**src/rtl/bsg_down_rx_pkg.sv**
```systemverilog
// Shared defaults and width derivations for the down-link receive buffer.
package bsg_down_rx_pkg;

    localparam int unsigned IO_W_DEF      = 8;
    localparam int unsigned PACK_DEF      = 2;
    localparam int unsigned DEPTH_DEF     = 64;
    localparam int unsigned CORE_PACK_DEF = 2;
    localparam int unsigned TOKEN_DEC_DEF = 4;

    // Address width into the word storage.
    function automatic int unsigned addr_w(input int unsigned depth);
        return $clog2(depth);
    endfunction

    // Pointers carry one extra wrap bit to tell full from empty.
    function automatic int unsigned ptr_w(input int unsigned depth);
        return $clog2(depth) + 1;
    endfunction

    // Gather beat counter width; never narrower than one bit.
    function automatic int unsigned cnt_w(input int unsigned pack);
        return (pack <= 1) ? 1 : $clog2(pack);
    endfunction

    // Token accumulator must hold up to 2*TOKEN_DEC-1 before wrapping back.
    function automatic int unsigned tok_w(input int unsigned token_dec);
        return $clog2(token_dec) + 1;
    endfunction

endpackage

```
**src/rtl/bsg_down_rx_gather.sv**
```systemverilog
// Packs PACK io beats into one buffer word, first beat in the lowest bits.
module bsg_down_rx_gather
    import bsg_down_rx_pkg::*;
#(
    parameter int unsigned IO_W = IO_W_DEF,
    parameter int unsigned PACK = PACK_DEF
) (
    input  logic                 clk,
    input  logic                 rst,
    input  logic                 io_valid_in,
    input  logic [IO_W-1:0]      io_data_in,
    output logic [IO_W*PACK-1:0] word,
    output logic                 word_valid
);

    localparam int unsigned CW     = cnt_w(PACK);
    localparam int unsigned WORD_W = IO_W * PACK;

    logic [CW-1:0]     beat_cnt;
    logic [WORD_W-1:0] partial;
    logic              last_beat;

    assign last_beat  = (beat_cnt == CW'(PACK - 1));
    assign word_valid = io_valid_in && last_beat && !rst;

    // The completed word includes the beat arriving this cycle.
    always_comb begin
        word = partial;
        for (int unsigned k = 0; k < PACK; k++) begin
            if (beat_cnt == CW'(k)) begin
                word[k*IO_W +: IO_W] = io_data_in;
            end
        end
    end

    always_ff @(posedge clk) begin
        if (rst) begin
            beat_cnt <= '0;
            partial  <= '0;
        end else if (io_valid_in) begin
            if (last_beat) begin
                beat_cnt <= '0;
                partial  <= '0;
            end else begin
                beat_cnt <= beat_cnt + 1'b1;
                partial  <= word;
            end
        end
    end

endmodule

```
**src/rtl/bsg_down_rx_buffer.sv**
```systemverilog
// Down-link receive buffer: gathers io beats into words, queues them, hands
// CORE_PACK words per core beat and returns credit tokens as space frees up.
module bsg_down_rx_buffer
    import bsg_down_rx_pkg::*;
#(
    parameter int unsigned IO_W      = IO_W_DEF,
    parameter int unsigned PACK      = PACK_DEF,
    parameter int unsigned DEPTH     = DEPTH_DEF,
    parameter int unsigned CORE_PACK = CORE_PACK_DEF,
    parameter int unsigned TOKEN_DEC = TOKEN_DEC_DEF
) (
    input  logic                           clk,
    input  logic                           rst,
    input  logic                           io_valid_in,
    input  logic [IO_W-1:0]                io_data_in,
    input  logic                           core_ready,
    input  logic                           overflow_clr,
    output logic                           core_valid_out,
    output logic [IO_W*PACK*CORE_PACK-1:0] core_data_out,
    output logic                           io_token_out,
    output logic                           full,
    output logic                           empty,
    output logic [ptr_w(DEPTH)-1:0]        count,
    output logic                           overflow
);

    localparam int unsigned WORD_W = IO_W * PACK;
    localparam int unsigned AW     = addr_w(DEPTH);
    localparam int unsigned TW     = tok_w(TOKEN_DEC);

    logic [WORD_W-1:0] mem [DEPTH];
    logic [AW:0]       wptr;
    logic [AW:0]       rptr;
    logic [WORD_W-1:0] word;
    logic              word_valid;
    logic              wr_en;
    logic              drop;
    logic              deq;
    logic [TW-1:0]     tok_cnt;
    logic [TW-1:0]     tok_sum;
    logic              tok_hit;

    bsg_down_rx_gather #(
        .IO_W (IO_W),
        .PACK (PACK)
    ) gather (
        .clk         (clk),
        .rst         (rst),
        .io_valid_in (io_valid_in),
        .io_data_in  (io_data_in),
        .word        (word),
        .word_valid  (word_valid)
    );

    // Status comes from start-of-cycle pointers, so a dequeue never rescues
    // a word that arrives while full.
    assign count          = wptr - rptr;
    assign empty          = (wptr == rptr);
    assign full           = (wptr[AW] != rptr[AW]) && (wptr[AW-1:0] == rptr[AW-1:0]);
    assign core_valid_out = (count >= (AW+1)'(CORE_PACK));

    assign wr_en = word_valid && !full;
    assign drop  = word_valid && full;
    assign deq   = core_valid_out && core_ready;

    assign tok_sum = tok_cnt + TW'(CORE_PACK);
    assign tok_hit = (tok_sum >= TW'(TOKEN_DEC));

    always_comb begin
        core_data_out = '0;
        if (core_valid_out) begin
            for (int unsigned i = 0; i < CORE_PACK; i++) begin
                core_data_out[i*WORD_W +: WORD_W] = mem[rptr[AW-1:0] + AW'(i)];
            end
        end
    end

    // Storage is deliberately left out of reset.
    always_ff @(posedge clk) begin
        if (wr_en) begin
            mem[wptr[AW-1:0]] <= word;
        end
    end

    always_ff @(posedge clk) begin
        if (rst) begin
            wptr <= '0;
            rptr <= '0;
        end else begin
            if (wr_en) begin
                wptr <= wptr + 1'b1;
            end
            if (deq) begin
                rptr <= rptr + (AW+1)'(CORE_PACK);
            end
        end
    end

    always_ff @(posedge clk) begin
        if (rst) begin
            overflow <= 1'b0;
        end else if (drop) begin
            overflow <= 1'b1;
        end else if (overflow_clr) begin
            overflow <= 1'b0;
        end
    end

    always_ff @(posedge clk) begin
        if (rst) begin
            tok_cnt      <= '0;
            io_token_out <= 1'b0;
        end else begin
            io_token_out <= deq && tok_hit;
            if (deq) begin
                tok_cnt <= tok_hit ? (tok_sum - TW'(TOKEN_DEC)) : tok_sum;
            end
        end
    end

endmodule

```
**config.mk**
```make
export PLATFORM = ihp-sg13g2
export DESIGN_NAME = bsg_down_rx_buffer
export DESIGN_NICKNAME = d
export VERILOG_FILES = /design/src/rtl/bsg_down_rx_pkg.sv /design/src/rtl/bsg_down_rx_gather.sv /design/src/rtl/bsg_down_rx_buffer.sv
export SDC_FILE = /design/constraint.sdc
export NUM_CORES = 1
export LEC_CHECK = 0
export ABC_AREA = 0
export BUFFER_PORTS_ARGS = -buffer_cell sg13g2_buf_4
export CAP_MARGIN = 25
export CELL_PAD_IN_SITES_DETAIL_PLACEMENT = 1
export CELL_PAD_IN_SITES_GLOBAL_PLACEMENT = 2
export CORE_MARGIN = 20
export CORE_UTILIZATION = 49
export CTS_CLUSTER_SIZE = 6
export DETAILED_ROUTE_END_ITERATION = 12
export PLACE_DENSITY = 0.8
export REMOVE_ABC_BUFFERS = 1
export SKIP_CTS_REPAIR_TIMING = 1
export SLEW_MARGIN = 40
export SYNTH_ARGS = -nofsm -noshare
export SYNTH_HDL_FRONTEND = slang
export SYNTH_HIERARCHICAL = 1
export SYNTH_SLANG_ARGS = --single-unit
```
**constraint.sdc**
```tcl
create_clock -name clk -period 2 [get_ports clk]
set_input_delay 0.1 -clock clk [delete_from_list [all_inputs] [get_ports clk]]
set_output_delay 0.1 -clock clk [all_outputs]
set_load 0.02 [all_outputs]
```
**ihp-sg13g2_excerpts/config.mk**
```make
# From ihp-sg13g2/config.mk (excerpt)
# A value set with ?= is a default, which the design's own settings replace.
export DONT_USE_CELLS += \
sg13g2_lgcp_1 \
sg13g2_sighold \
sg13g2_slgcp_1 \
sg13g2_dfrbp_2
export MIN_ROUTING_LAYER    ?= Metal2
export MAX_ROUTING_LAYER    ?= Metal5
```
**ihp-sg13g2_excerpts/tech.lef**
```lef
# From ihp-sg13g2/lef/sg13g2_tech.lef (excerpt)
LAYER Metal1
  TYPE ROUTING ;
  DIRECTION HORIZONTAL ;
  PITCH 0.42 ;
  WIDTH 0.16 ;
END Metal1
LAYER Metal2
  TYPE ROUTING ;
  DIRECTION VERTICAL ;
  PITCH 0.48 ;
  WIDTH 0.20 ;
END Metal2
LAYER Metal3
  TYPE ROUTING ;
  DIRECTION HORIZONTAL ;
  PITCH 0.42 ;
  WIDTH 0.20 ;
END Metal3
LAYER Metal4
  TYPE ROUTING ;
  DIRECTION VERTICAL ;
  PITCH 0.48 ;
  WIDTH 0.20 ;
END Metal4
LAYER Metal5
  TYPE ROUTING ;
  DIRECTION HORIZONTAL ;
  PITCH 0.42 ;
  WIDTH 0.20 ;
END Metal5
# From ihp-sg13g2/lef/sg13g2_stdcell.lef (excerpt)
SITE CoreSite
  CLASS CORE ;
  SIZE 0.48 BY 3.78 ;
END CoreSite
```
**ihp-sg13g2_excerpts/setRC.tcl**
```tcl
# From ihp-sg13g2/setRC.tcl (excerpt)
# Resistance in kohm and capacitance in pF, per um of wire. Final timing uses extracted values instead.
set_layer_rc -layer Metal2 -resistance 2.53519E-03 -capacitance 1.69121E-04
set_layer_rc -layer Metal3 -resistance 1.54329E-03 -capacitance 1.82832E-04
set_layer_rc -layer Metal4 -resistance 6.31424E-04 -capacitance 1.66454E-04
set_layer_rc -layer Metal5 -resistance 6.84051E-04 -capacitance 8.57431E-05
set_wire_rc -signal -resistance 2.07259E-03 -capacitance 1.73072E-04
set_wire_rc -clock -resistance 2.48603E-03 -capacitance 1.44812E-04
```
**ihp-sg13g2_excerpts/cells.lib**
```liberty
/* Parts of the Liberty data used for synthesis and timing (excerpt, values as in the source).
   Cells: for some kinds of gate, the type with the most instances after synthesis of run 1. It also
   covers part of the worst setup path after synthesis of run 1. Some of that path's arcs have their
   delay table, with only the index points near the path's slews and loads. Where several tables fit
   an arc's edges, the slowest sets its delay; tables that set no delay on this path are left out.
   Further tables are examples, with their first few index points only. Other cells, attributes and
   tables are omitted. */
/* ihp-sg13g2/lib/sg13g2_stdcell_typ_1p20V_25C.lib */
library (sg13g2_stdcell_typ_1p20V_25C) {
  delay_model : table_lookup;
  capacitive_load_unit (1,pf);
  leakage_power_unit : "1pW";
  time_unit : "1ns";
  voltage_unit : "1V";
  input_threshold_pct_fall : 50;
  input_threshold_pct_rise : 50;
  nom_temperature : 25;
  nom_voltage : 1.2;
  output_threshold_pct_fall : 50;
  output_threshold_pct_rise : 50;
  slew_lower_threshold_pct_fall : 20;
  slew_lower_threshold_pct_rise : 20;
  slew_upper_threshold_pct_fall : 80;
  slew_upper_threshold_pct_rise : 80;
  operating_conditions (sg13g2_stdcell_typ_1p20V_25C) {
    process : 1;
    temperature : 25;
    voltage : 1.2;
  }
  lu_table_template (TIMING_DELAY_7x7ds1) {
    variable_1 : input_net_transition;
    variable_2 : total_output_net_capacitance;
  }
  power_lut_template (passive_POWER_7x1ds1) {
    variable_1 : input_transition_time;
  }
  cell (sg13g2_a21o_2) {
    area : 14.5152;
    pin (X) {
      direction : "output";
      function : "((A1*A2)+B1)";
      timing () {
        related_pin : "B1";
        timing_sense : positive_unate;
        timing_type : combinational;
        when : "(A1 * !A2)";
        cell_rise (TIMING_DELAY_7x7ds1) {
          index_1 ("0.0186, 0.0966, 0.174");
          index_2 ("0.001, 0.0468");
          values ( \
            "0.0559497, 0.12724", \
            "0.0929691, 0.166065", \
            "0.116477, 0.192599" \
          );
        }
      }
    }
    pin (A1) {
      direction : "input";
      capacitance : 0.00289873;
      rise_capacitance : 0.00286464;
      fall_capacitance : 0.00293283;
    }
    pin (A2) {
      direction : "input";
      capacitance : 0.00289238;
      rise_capacitance : 0.00291945;
      fall_capacitance : 0.00286531;
    }
    pin (B1) {
      direction : "input";
      capacitance : 0.00274853;
      rise_capacitance : 0.00279527;
      fall_capacitance : 0.00270179;
    }
  }
  cell (sg13g2_and3_2) {
    area : 12.7008;
    pin (X) {
      direction : "output";
      function : "(A*B*C)";
      timing () {
        related_pin : "A";
        timing_sense : positive_unate;
        timing_type : combinational;
        cell_rise (TIMING_DELAY_7x7ds1) {
          index_1 ("0.0186, 0.0966, 0.174");
          index_2 ("0.001, 0.0468");
          values ( \
            "0.112059, 0.200639", \
            "0.146686, 0.235933", \
            "0.174149, 0.264959" \
          );
        }
      }
    }
    pin (A) {
      direction : "input";
      capacitance : 0.00255446;
      rise_capacitance : 0.00255073;
      fall_capacitance : 0.00255819;
    }
    pin (B) {
      direction : "input";
      capacitance : 0.00252396;
      rise_capacitance : 0.00257083;
      fall_capacitance : 0.00247709;
    }
    pin (C) {
      direction : "input";
      capacitance : 0.00252784;
      rise_capacitance : 0.00258596;
      fall_capacitance : 0.00246972;
    }
  }
  cell (sg13g2_buf_1) {
    area : 7.2576;
    cell_leakage_power : 110.317;
    pin (X) {
      direction : "output";
      function : "A";
    }
    pin (A) {
      direction : "input";
      capacitance : 0.00226339;
      rise_capacitance : 0.00229273;
      fall_capacitance : 0.00223405;
    }
  }
  cell (sg13g2_buf_4) {
    area : 14.5152;
    pin (X) {
      direction : "output";
      function : "A";
      timing () {
        related_pin : "A";
        timing_sense : positive_unate;
        timing_type : combinational;
        cell_rise (TIMING_DELAY_7x7ds1) {
          index_1 ("0.0186, 0.0966");
          index_2 ("0.001, 0.0936");
          values ( \
            "0.0708627, 0.146472", \
            "0.112562, 0.189354" \
          );
        }
      }
    }
    pin (A) {
      direction : "input";
      capacitance : 0.00370215;
      rise_capacitance : 0.0038592;
      fall_capacitance : 0.00354511;
    }
  }
  cell (sg13g2_dfrbpq_1) {
    area : 48.9888;
    cell_leakage_power : 510.516;
    pin (Q) {
      direction : "output";
      function : "IQ";
      timing () {
        related_pin : "CLK";
        timing_sense : non_unate;
        timing_type : rising_edge;
        cell_rise (TIMING_DELAY_7x7ds1) {
          index_1 ("0.0186, 0.0966");
          index_2 ("0.001, 0.0234");
          values ( \
            "0.156312, 0.221556", \
            "0.193883, 0.259702" \
          );
        }
      }
    }
    pin (CLK) {
      direction : "input";
      capacitance : 0.00276968;
      rise_capacitance : 0.00296935;
      fall_capacitance : 0.00253673;
      internal_power () {
        rise_power (passive_POWER_7x1ds1) {
          index_1 ("0.0186, 0.0966, 0.174");
          values ( \
            "0.0110468, 0.0106605, 0.0106869" \
          );
        }
      }
    }
    pin (D) {
      direction : "input";
      capacitance : 0.00141962;
      rise_capacitance : 0.00140953;
      fall_capacitance : 0.00142972;
    }
    pin (RESET_B) {
      direction : "input";
      capacitance : 0.00508666;
      rise_capacitance : 0.00509659;
      fall_capacitance : 0.00507838;
    }
    ff (IQ,IQN) {
      clear : "RESET_B'";
      clocked_on : "CLK";
      next_state : "D";
    }
  }
  cell (sg13g2_mux2_1) {
    area : 18.144;
    cell_leakage_power : 246.339;
    pin (X) {
      direction : "output";
      function : "(!S*A0)+(S*A1)";
    }
    pin (A0) {
      direction : "input";
      capacitance : 0.00278055;
      rise_capacitance : 0.00282301;
      fall_capacitance : 0.00273808;
    }
    pin (A1) {
      direction : "input";
      capacitance : 0.00288461;
      rise_capacitance : 0.0029269;
      fall_capacitance : 0.00284232;
    }
    pin (S) {
      direction : "input";
      capacitance : 0.00505031;
      rise_capacitance : 0.00509659;
      fall_capacitance : 0.00500403;
    }
  }
  cell (sg13g2_nor2_1) {
    area : 7.2576;
    cell_leakage_power : 82.9235;
    pin (Y) {
      direction : "output";
      function : "!(A+B)";
    }
    pin (A) {
      direction : "input";
      capacitance : 0.00304068;
      rise_capacitance : 0.00301218;
      fall_capacitance : 0.00306918;
    }
    pin (B) {
      direction : "input";
      capacitance : 0.00291906;
      rise_capacitance : 0.00299277;
      fall_capacitance : 0.00284534;
    }
  }
  cell (sg13g2_nor2b_2) {
    area : 12.7008;
    pin (Y) {
      direction : "output";
      function : "!(A+!B_N)";
      timing () {
        related_pin : "B_N";
        timing_sense : positive_unate;
        timing_type : combinational;
        cell_rise (TIMING_DELAY_7x7ds1) {
          index_1 ("0.0186, 0.0966");
          index_2 ("0.001, 0.0468");
          values ( \
            "0.0785573, 0.213982", \
            "0.116584, 0.252127" \
          );
        }
      }
    }
    pin (A) {
      direction : "input";
      capacitance : 0.00567165;
      rise_capacitance : 0.00582798;
      fall_capacitance : 0.00551533;
    }
    pin (B_N) {
      direction : "input";
      capacitance : 0.00268047;
      rise_capacitance : 0.00272502;
      fall_capacitance : 0.00263592;
    }
  }
  cell (sg13g2_or4_1) {
    area : 14.5152;
    pin (X) {
      direction : "output";
      function : "(A+B+C+D)";
      timing () {
        related_pin : "D";
        timing_sense : positive_unate;
        timing_type : combinational;
        cell_rise (TIMING_DELAY_7x7ds1) {
          index_1 ("0.0966, 0.174");
          index_2 ("0.001, 0.0234");
          values ( \
            "0.0945454, 0.161884", \
            "0.11793, 0.186683" \
          );
        }
      }
    }
    pin (A) {
      direction : "input";
      capacitance : 0.00258785;
      rise_capacitance : 0.00260102;
      fall_capacitance : 0.00257468;
    }
    pin (B) {
      direction : "input";
      capacitance : 0.00249715;
      rise_capacitance : 0.00253225;
      fall_capacitance : 0.00246206;
    }
    pin (C) {
      direction : "input";
      capacitance : 0.00246439;
      rise_capacitance : 0.00251537;
      fall_capacitance : 0.00241342;
    }
    pin (D) {
      direction : "input";
      capacitance : 0.00238229;
      rise_capacitance : 0.00248657;
      fall_capacitance : 0.00227801;
    }
  }
}
```
# == Use of the excerpt's cells after synthesis of run 1 ==
# synth_cells_by_type
cell_type,count,total_area_um2
dfrbpq_1,1062,52026.1
mux2_1,1055,19141.9
buf_1,201,1458.8
nor2_1,78,566.1
buf_4,21,304.8
and3_2,3,38.1
nor2b_2,2,25.4
a21o_2,1,14.5
or4_1,1,14.5
types not in the excerpt (30),769,17519.8
total,3193,91110.0

# == Cell delays on the worst setup path before layout of run 1 ==
# No wires, ideal clock.
# synth_path_start
path_kind,flip-flop to flip-flop
launch_clock_arrival_ns,0.0000
# synth_path_arcs
cell_type,pins,edges,input_slew_ns,output_load_pF,cell_delay_ns
dfrbpq_1,CLK to Q,rise to rise,0.0000,0.0087,0.1698
buf_8,A to X,rise to rise,0.0467,0.0103,0.0732
nor2b_2,B_N to Y,rise to rise,0.0202,0.0039,0.0878
buf_4,A to X,rise to rise,0.0404,0.0174,0.0960
a21o_2,B1 to X,rise to rise,0.0355,0.0102,0.0784
mux2_1,S to X,rise to fall,0.0395,0.0031,0.1538
a22oi_1,A1 to Y,fall to rise,0.0360,0.0084,0.1039
or4_1,D to X,rise to rise,0.1134,0.0087,0.1229
buf_8,A to X,rise to rise,0.0501,0.0402,0.0866
buf_16,A to X,rise to rise,0.0346,0.0453,0.0725
buf_16,A to X,rise to rise,0.0259,0.0293,0.0651
and3_2,A to X,rise to rise,0.0216,0.0087,0.1283
buf_8,A to X,rise to rise,0.0450,0.0479,0.0871
buf_16,A to X,rise to rise,0.0381,0.0510,0.0753
mux2_1,S to X,rise to fall,0.0274,0.0014,0.1436
# synth_path_end
arrival_ns,1.5443
t_required_ns,1.8777
setup_slack_ns,0.3334

==> results of run 1 <==
==> critical path, stage by stage, from the launching register on <==
cell,delay [ns]
dfrbpq_2,0.22
buf_2,0.10
buf_8,0.09
buf_16,0.09
buf_8,0.10
mux4_1,0.23
mux4_1,0.29
a21oi_2,0.10
nor2_2,0.04
buf_2,0.11
buf_4,0.10
==> cells in the final DEF (no fill, tap or decap), drive strengths merged, types with 20 or more instances in the layout <==
cell / instances
a21oi: 67
buf: 938
dfrbpq: 1062
mux2: 1062
mux4: 303
nand2: 36
nand2b: 20
nand3b: 21
nor2: 78
nor2b: 51
o21ai: 25
tiehi: 1062
==> how the worst min path moves through the flow <==
stage | cells past startpoint | start | slack (ns) | endpoint
2_1_floorplan | 1 | rst | 0.15 | gather/partial[0]
3_3_place_gp | 1 | gather/partial[13] | 0.26 | gather/partial[13]
3_5_place_dp | 1 | gather/partial[10] | 0.27 | gather/partial[10]
4_1_cts | 3 | io_data_in[4] | -0.22 | gather/partial[4]
5_1_grt | 4 | io_valid_in | 0.007 | gather/partial[0]
6_report | 4 | io_valid_in | 0.09 | gather/partial[0]
==> power breakdown <==
part           internal [mW]  switching [mW]  total (mW)
clock                   17.5            7.46        24.9
sequential              29.0          0.0635        29.1
combinational           4.55            2.75        7.30
==> cell type report <==
| type | instances | area, µm² | area share |
|---|---|---|---|
| inverter | 11 | 81.6 | 0.000707 |
| clock buffer | 241 | 10900 | 0.0946 |
| sequential | 1062 | 52000 | 0.451 |
| tie | 1062 | 7710 | 0.0667 |
| timing repair buffer | 713 | 10000 | 0.0869 |
| multi-input combinational | 1739 | 34700 | 0.301 |
==> metrics by stage <==
step	hold WS, ns	worst slack, ns
detailed placement	0.267	-0.132
finish	0.0858	0.0000369
global placement	0.263	-0.164
CTS	-0.220	-0.514
floorplan	0.153	-4.58
global route	0.00694	-0.202
==> cell families after synthesis <==
group	after synthesis
xor+xnor	16
flops	1062
mux	1365
buf+inv	390
other cells	2
compound gates	96
simple gates	262
==> layer usage <==
metal | vias up | GRT usage | routed length [µm]
Metal2 | 13285 | 0.240 | 95800
Metal4 | 2 | 0.000486 | 980
Metal3 | 147 | 0.186 | 87700
Metal1 | 15101 | - | -
Metal5 | - | 0 | 40
==> flip-flops by register name (all words and copies together), names as in the netlist, named ones only <==
signal / count
tok_cnt: 1
gather/beat_cnt: 1
overflow: 1
rptr: 6
io_token_out: 1
gather/partial: 16
mem: 1024
wptr: 7
==> impl_metrics.toml, run 1 <==
[synthesis]
synthXorXnorAreaFrac = 0.00255
ys_types = 39
ys_seq_elements = 1062
synth.area.top_cells = "dfrbpq_1, mux2_1, mux4_1"
synthSimpleGateAreaFrac = 0.0262
synthMuxAreaShare = 0.338
yosysTopAreaCell = "dfrbpq_1"
synth_comb_area_leader = "multiplexers"
synth_area_per_cell_um2 = 28.5
synth.most_common_cell = "dfrbpq_1"
synthFlopType = "dfrbpq_1"
syn_inst = 3193
synth_warnings = 4
synthTopCellsByCount = "dfrbpq_1, mux2_1, mux4_1"
synth_compound_area_frac = 0.00984
synth_top_area_frac = 0.571
netlist_area_mm2 = 0.0911
synth-seq-area-share = 0.571

[clock_network]
cts_tree = "done"
cts_max_path_buffers = 4
cts_max_level = 5
clk_pin_slew_ns = 0.02
numCtsBuffers = 226
ctsRootBufferMaster = "buf_16"
clock_latency_ns = 0.43
cts_sinks = 1062

[place]
gp_congestion = 0.466
dp.cells = 4521
port-buffer-count = 56
post-dp-hpwl_mm = 135
dpl-instance-area_mm2 = 0.101

[die]
fp.dieArea_mm2 = 0.222
num_rows = 113
dieHeight_um = 471
tapCellCount = 0
core_area_mm2 = 0.184
start_util = 0.495
io_pins = 57
die-width_um = 471

[critical_path]
crit_type = "reg2out"
r2r-end = "mem[40][2]"
r2r_slack_ns = 0.06
required_ns = 1.90
reg2reg_depth = 12
startpoint = "rptr[1]"
endpoint = "core_data_out[16]"
timing.rr.start = "rptr[2]"
startpoint_type = "flop"
cp-end-kind = "primary output"
cp_max_fo = 7
cp.arrival_ns = 1.90

[final_layout]
drive_gt1_frac = 0.158
final_area_mm2 = 0.116
n_fill_cell = 9609
synthToLayoutAreaGrowth_pct = 26.8
antennaDiodeCount = 0
final_cells = 4828
final_nets = 4828
utilization = 0.627

[routing]
dr.pass1.iters = 5
drt_iter0_drc = 1080
avgViaCountPerCell = 5.91
postRouteAntennaNets = 0
post_drt_wl_per_cell_um = 38.2
routed-via-count = 28535
wirelength_mm = 185
drc = 0

[outcome]
violations = "max-fanout violations"
status = "finished with violations"

[power]
max-vdd-ir-drop_uv = 9360
p_leak_nw = 4850
p_per_area_mw_per_mm2 = 531
p_total_mw = 61.3

[sta]
slew_headroom = 0.805
hold_violations = 0
fin_crit_ns = 2.00
setup_viol = 0
rsz0062_at_grt = "yes"
tns_ns = 0
fin_skew_ns = 0.00923
fmax_mhz = 500
slew_viol_final = 0
finalCritPeriodShare = 1.00
drv_fanout = 1
tightest_slew_ns = 0.489

[grt]
grt_max_degree = 17
antenna_found_initial = 1
overflow = 0
grt_usage = 0.105
grt_pass1_wl_mm = 266
grt_pass1_vias = 32212

[hold_path]
hold_class = "in2reg"

[run]
max-cap-violations = 0
Note: power is estimated with default switching activity, not from simulation.
==> run 2, diff against run 1 <==
--- a/config.mk
+++ b/config.mk
@@ -14,6 +14,7 @@
 export CORE_UTILIZATION = 49
 export CTS_CLUSTER_SIZE = 6
 export DETAILED_ROUTE_END_ITERATION = 12
+export MAX_ROUTING_LAYER = Metal4
 export PLACE_DENSITY = 0.8
 export REMOVE_ABC_BUFFERS = 1
 export SKIP_CTS_REPAIR_TIMING = 1
==> impl_metrics.toml, run 2 (same netlist as run 1, synthesis figures left out) <==
[sta]
fin_crit_ns = 2.04
fin_skew_ns = 0.00885
hold_violations = 0
rsz0062_at_grt = "yes"
slew_viol_final = 0
fmax_mhz = 490
setup_viol = 1
tns_ns = -0.0415
tightest_slew_ns = 0.476
setup_slack_ns = -0.0415
slew_headroom = 0.810
finalCritPeriodShare = 1.02
drv_fanout = 1

[clock_network]
cts_tree = "done"
cts_max_level = 5
clock_latency_ns = 0.43
ctsRootBufferMaster = "buf_16"
cts_sinks = 1062
numCtsBuffers = 226
cts_max_path_buffers = 4
clk_pin_slew_ns = 0.02

[final_layout]
synthToLayoutAreaGrowth_pct = 27.5
final_area_mm2 = 0.116
antennaDiodeCount = 0
final_nets = 4844
final_cell_mix = "tiehi, dfrbpq_1, mux2_1, mux4_1, buf_1"
largest_reg_flops = 1024
drive_gt1_frac = 0.163
utilization = 0.631
layout_commonest_cell = "tiehi"

[grt]
grt_max_degree = 17
antenna_found_initial = 1
grt_usage = 0.145
grt_pass1_vias = 32421
overflow = 0
grt_pass1_wl_mm = 267

[die]
core_area_mm2 = 0.184
num_rows = 113
start_util = 0.495
tapCellCount = 0
die-width_um = 471
fp.dieArea_mm2 = 0.222
io_pins = 57
dieHeight_um = 471

[critical_path]
cp.arrival_ns = 1.94
cp_max_fo = 8
required_ns = 1.90
crit_type = "reg2out"
startpoint_type = "flop"
cp-end-kind = "primary output"

[power]
power.share.clock = 0.405
p_int_mw = 51.3
p_leak_nw = 4830
combPwrFrac = 0.124
p_total_mw = 61.7
p_per_area_mw_per_mm2 = 531
max-vdd-ir-drop_uv = 7870
p_sw_frac = 0.168
seq_power_share = 0.472
switching_power_mw = 10.4

[routing]
drt_iter0_drc = 1101
postRouteAntennaNets = 0
avgViaCountPerCell = 5.89
wirelength_mm = 185
post_drt_wl_per_cell_um = 38.3
dr.pass1.iters = 4
drc = 0
routed-via-count = 28555

[outcome]
status = "finished with violations"
violations = "max-fanout violations, negative setup slack"

[place]
dpl-instance-area_mm2 = 0.101
post-dp-hpwl_mm = 135
gp_congestion = 0.570
port-buffer-count = 56

[run]
max-cap-violations = 0

[hold_path]
hold_class = "in2reg"
run 2: path summary, 6_finish.rpt:
path	start	to	slack (ns)	depth (start not counted)
worst min-delay path	io_valid_in	gather/partial[4]	0.09	4
worst max-delay path	rptr[2]	core_data_out[17]	-0.04	13
worst max register to register	rptr[2]	mem[16][9]	0.07	13
worst min register to register	gather/partial[13]	gather/partial[13]	0.27	1
run 2: critical path, cell delays in order, from the launching register on:
cell	delay, ns
dfrbpq_2	0.20
nand2b_1	0.12
buf_1	0.09
a21o_2	0.14
mux2_1	0.13
a22oi_1	0.11
buf_1	0.10
buf_2	0.08
a21oi_2	0.05
buf_8	0.10
buf_16	0.08
nor2_1	0.08
buf_2	0.13
buf_8	0.10
run 2: stage by stage:
| step | worst slack [ns] | hold slack [ns] | cells |
|---|---|---|---|
| global placement | -0.164 | 0.263 | 4521 |
| floorplan | -4.58 | 0.153 | 3874 |
| CTS | -0.514 | -0.220 | 4762 |
| detailed placement | -0.132 | 0.267 | 4521 |
| global route | -0.193 | 0.000806 | 4844 |
| finish | -0.0415 | 0.0890 | 4844 |
run 2: layout make-up:
cell class,instances,area [µm²]
tie,1062,7710
inverter,11,88.9
fill,9557,67900
sequential,1062,52000
timing repair buffer,729,10700
multi-input combinational,1739,34800
clock buffer,241,10900
run 2: routing by layer:
metal | global-route usage | wire length, µm
Metal5 | - | 0
Metal4 | 0.000561 | 1120
Metal3 | 0.186 | 87900
Metal2 | 0.239 | 96400
run 2: power by group through the flow:
stage / Sequential, mW / Combinational (mW) / Clock (mW)
2_1_floorplan: 29.7 / 4.08 / 0
3_3_place_gp: 29.3 / 6.12 / 0
3_5_place_dp: 29.3 / 6.13 / 0
4_1_cts: 29.1 / 6.14 / 25.1
5_1_grt: 29.1 / 8.01 / 25.9
6_report: 29.1 / 7.64 / 24.9
==> run 3, diff against run 2 <==
--- a/config.mk
+++ b/config.mk
@@ -11,11 +11,12 @@
 export CELL_PAD_IN_SITES_DETAIL_PLACEMENT = 1
 export CELL_PAD_IN_SITES_GLOBAL_PLACEMENT = 2
 export CORE_MARGIN = 20
-export CORE_UTILIZATION = 49
+export CORE_UTILIZATION = 27
 export CTS_CLUSTER_SIZE = 6
 export DETAILED_ROUTE_END_ITERATION = 12
+export GPL_ROUTABILITY_DRIVEN = 0
 export MAX_ROUTING_LAYER = Metal4
-export PLACE_DENSITY = 0.8
+export PLACE_DENSITY = 0.48
 export REMOVE_ABC_BUFFERS = 1
 export SKIP_CTS_REPAIR_TIMING = 1
 export SLEW_MARGIN = 40
@@ -23,3 +24,4 @@
 export SYNTH_HDL_FRONTEND = slang
 export SYNTH_HIERARCHICAL = 1
 export SYNTH_SLANG_ARGS = --single-unit
+export TNS_END_PERCENT = 30
==> impl_metrics.toml, run 3 (same netlist as run 1, synthesis figures left out) <==
[outcome]
status = "finished with violations"
violations = "max-fanout violations, negative setup slack"

[final_layout]
final_cell_mix = "tiehi, dfrbpq_1, mux2_1, buf_16, mux4_1"
synthToLayoutAreaGrowth_pct = 29.9
multi_input_area_mm2 = 0.0347
layout_commonest_cell = "tiehi"
final_nets = 4884
n_fill_cell = 21185
seq_area_mm2 = 0.0520
largest_reg_flops = 1024
drive_gt1_frac = 0.172

[grt]
grt_pass1_wl_mm = 298
grt_max_degree = 17
overflow = 0
grt_usage = 0.0965
antenna_found_initial = 5
grt_pass1_vias = 33025

[clock_network]
clock_latency_ns = 0.44
cts_max_path_buffers = 4
numCtsBuffers = 226
cts_sinks = 1062
clk_pin_slew_ns = 0.02
cts_tree = "done"
ctsRootBufferMaster = "buf_16"
cts_max_level = 5

[critical_path]
crit_type = "reg2out"
path_cells = "buf_16, buf_16, buf_16, mux4_1, mux4_1, nor2b_2, a21oi_2, nor2_2, buf_8, buf_4"
cp-end-kind = "primary output"
cp.arrival_ns = 1.93
required_ns = 1.90
r2r-end = "mem[2][9]"
cp_max_fo = 7
timing.rr.start = "rptr[1]"
r2r_slack_ns = -0.01
startpoint_type = "flop"
reg2reg_depth = 14
crit_top_cell = "buf_16"
slowest_delay_ns = 0.30
slowest_stage = "mux4_1"

[die]
num_rows = 152
start_util = 0.273
dieHeight_um = 621
die-width_um = 621
io_pins = 57
fp.dieArea_mm2 = 0.386
core_area_mm2 = 0.333
tapCellCount = 0

[power]
p_leak_nw = 14100
p_per_area_mw_per_mm2 = 523
p_total_mw = 61.9
max-vdd-ir-drop_uv = 12000

[place]
post-dp-hpwl_mm = 158
port-buffer-count = 56

[sta]
hold_slack_ns = 0.174
slew_viol_final = 0
slew_headroom = 0.832
hold_violations = 0
fin_skew_ns = 0.0174
rsz0062_at_grt = "yes"
setup_slack_ns = -0.0283
setup_viol = 4
finalCritPeriodShare = 1.01
fin_crit_ns = 2.03
tightest_slew_ns = 0.420
drv_fanout = 3
fmax_mhz = 493

[routing]
wirelength_mm = 213
drt_iter0_drc = 868
drc = 0
dr.pass1.iters = 4
routed-via-count = 28531
postRouteAntennaNets = 0
post_drt_wl_per_cell_um = 43.5
avgViaCountPerCell = 5.83

[hold_path]
whs_path_depth = 4
min_from = "io_data_in[6]"
whs_endpoint = "mem[27][6]"
hold_class = "in2reg"

[run]
max-cap-violations = 0
==> run 3: changes by cell type in the layout (fill, tap and decap cells not counted), sizes merged <==
cell and delta:
antennanp +7, dlygate4sd3 +8, buf +32
==> run 3: worst max path at each step <==
stage	start	to	slack (ns)	cells after the start
after detailed placement	rptr[2]	mem[60][1]	-0.005	12
after CTS	rptr[2]	core_data_out[20]	-0.59	11
after global placement	rptr[2]	mem[48][15]	-0.02	8
after floorplan	rptr[1]	flop	-4.58	6
final	rptr[1]	core_data_out[17]	-0.03	10
after global routing	flop	core_data_out[9]	-0.30	11
==> run 3: stage by stage <==
step	std cells	util	TNS, ns	cell area (µm²)	setup slack, ns
5_1_grt	4884	0.355	-17.51	118000	-0.297
4_1_cts	4783	0.343	-17.88	114000	-0.593
3_5_place_dp	4542	0.310	-0.0127	103000	-0.00489
6_report	4891	0.355	-0.0457	118000	-0.0283
3_3_place_gp	4542	0.310	-0.411	103000	-0.0234
2_1_floorplan	3874	-	-2555.87	94100	-4.58
==> run 3: routing by layer <==
metal / global-route usage / routed length, µm
Metal5: - / 0
Metal4: 0.000285 / 1050
Metal3: 0.121 / 99700
Metal2: 0.162 / 112000
==> run 3: final cells by class <==
class	instances	area share
diodes	7	0.000322
clock buffers	241	0.0924
inverters	11	0.000736
multi-input cells	1739	0.294
flip-flops and latches	1062	0.440
tie cells	1062	0.0651
repair buffers	769	0.108
==> run 3: worst max-delay path, delay by kind of cell, from the launching register on <==
| kind | cells | cell delay [ns] |
|---|---|---|
| mux | 2 | 0.58 |
| buf+inv | 5 | 0.42 |
| flops | 1 | 0.22 |
| simple gates | 2 | 0.17 |
| compound gates | 1 | 0.08 |
==> run 3: power breakdown <==
group	switching, mW	total (mW)	internal (mW)
combinational	2.89	7.52	4.63
clock	7.85	25.3	17.5
sequential	0.0654	29.1	29.0
total	10.8	61.9	51.1
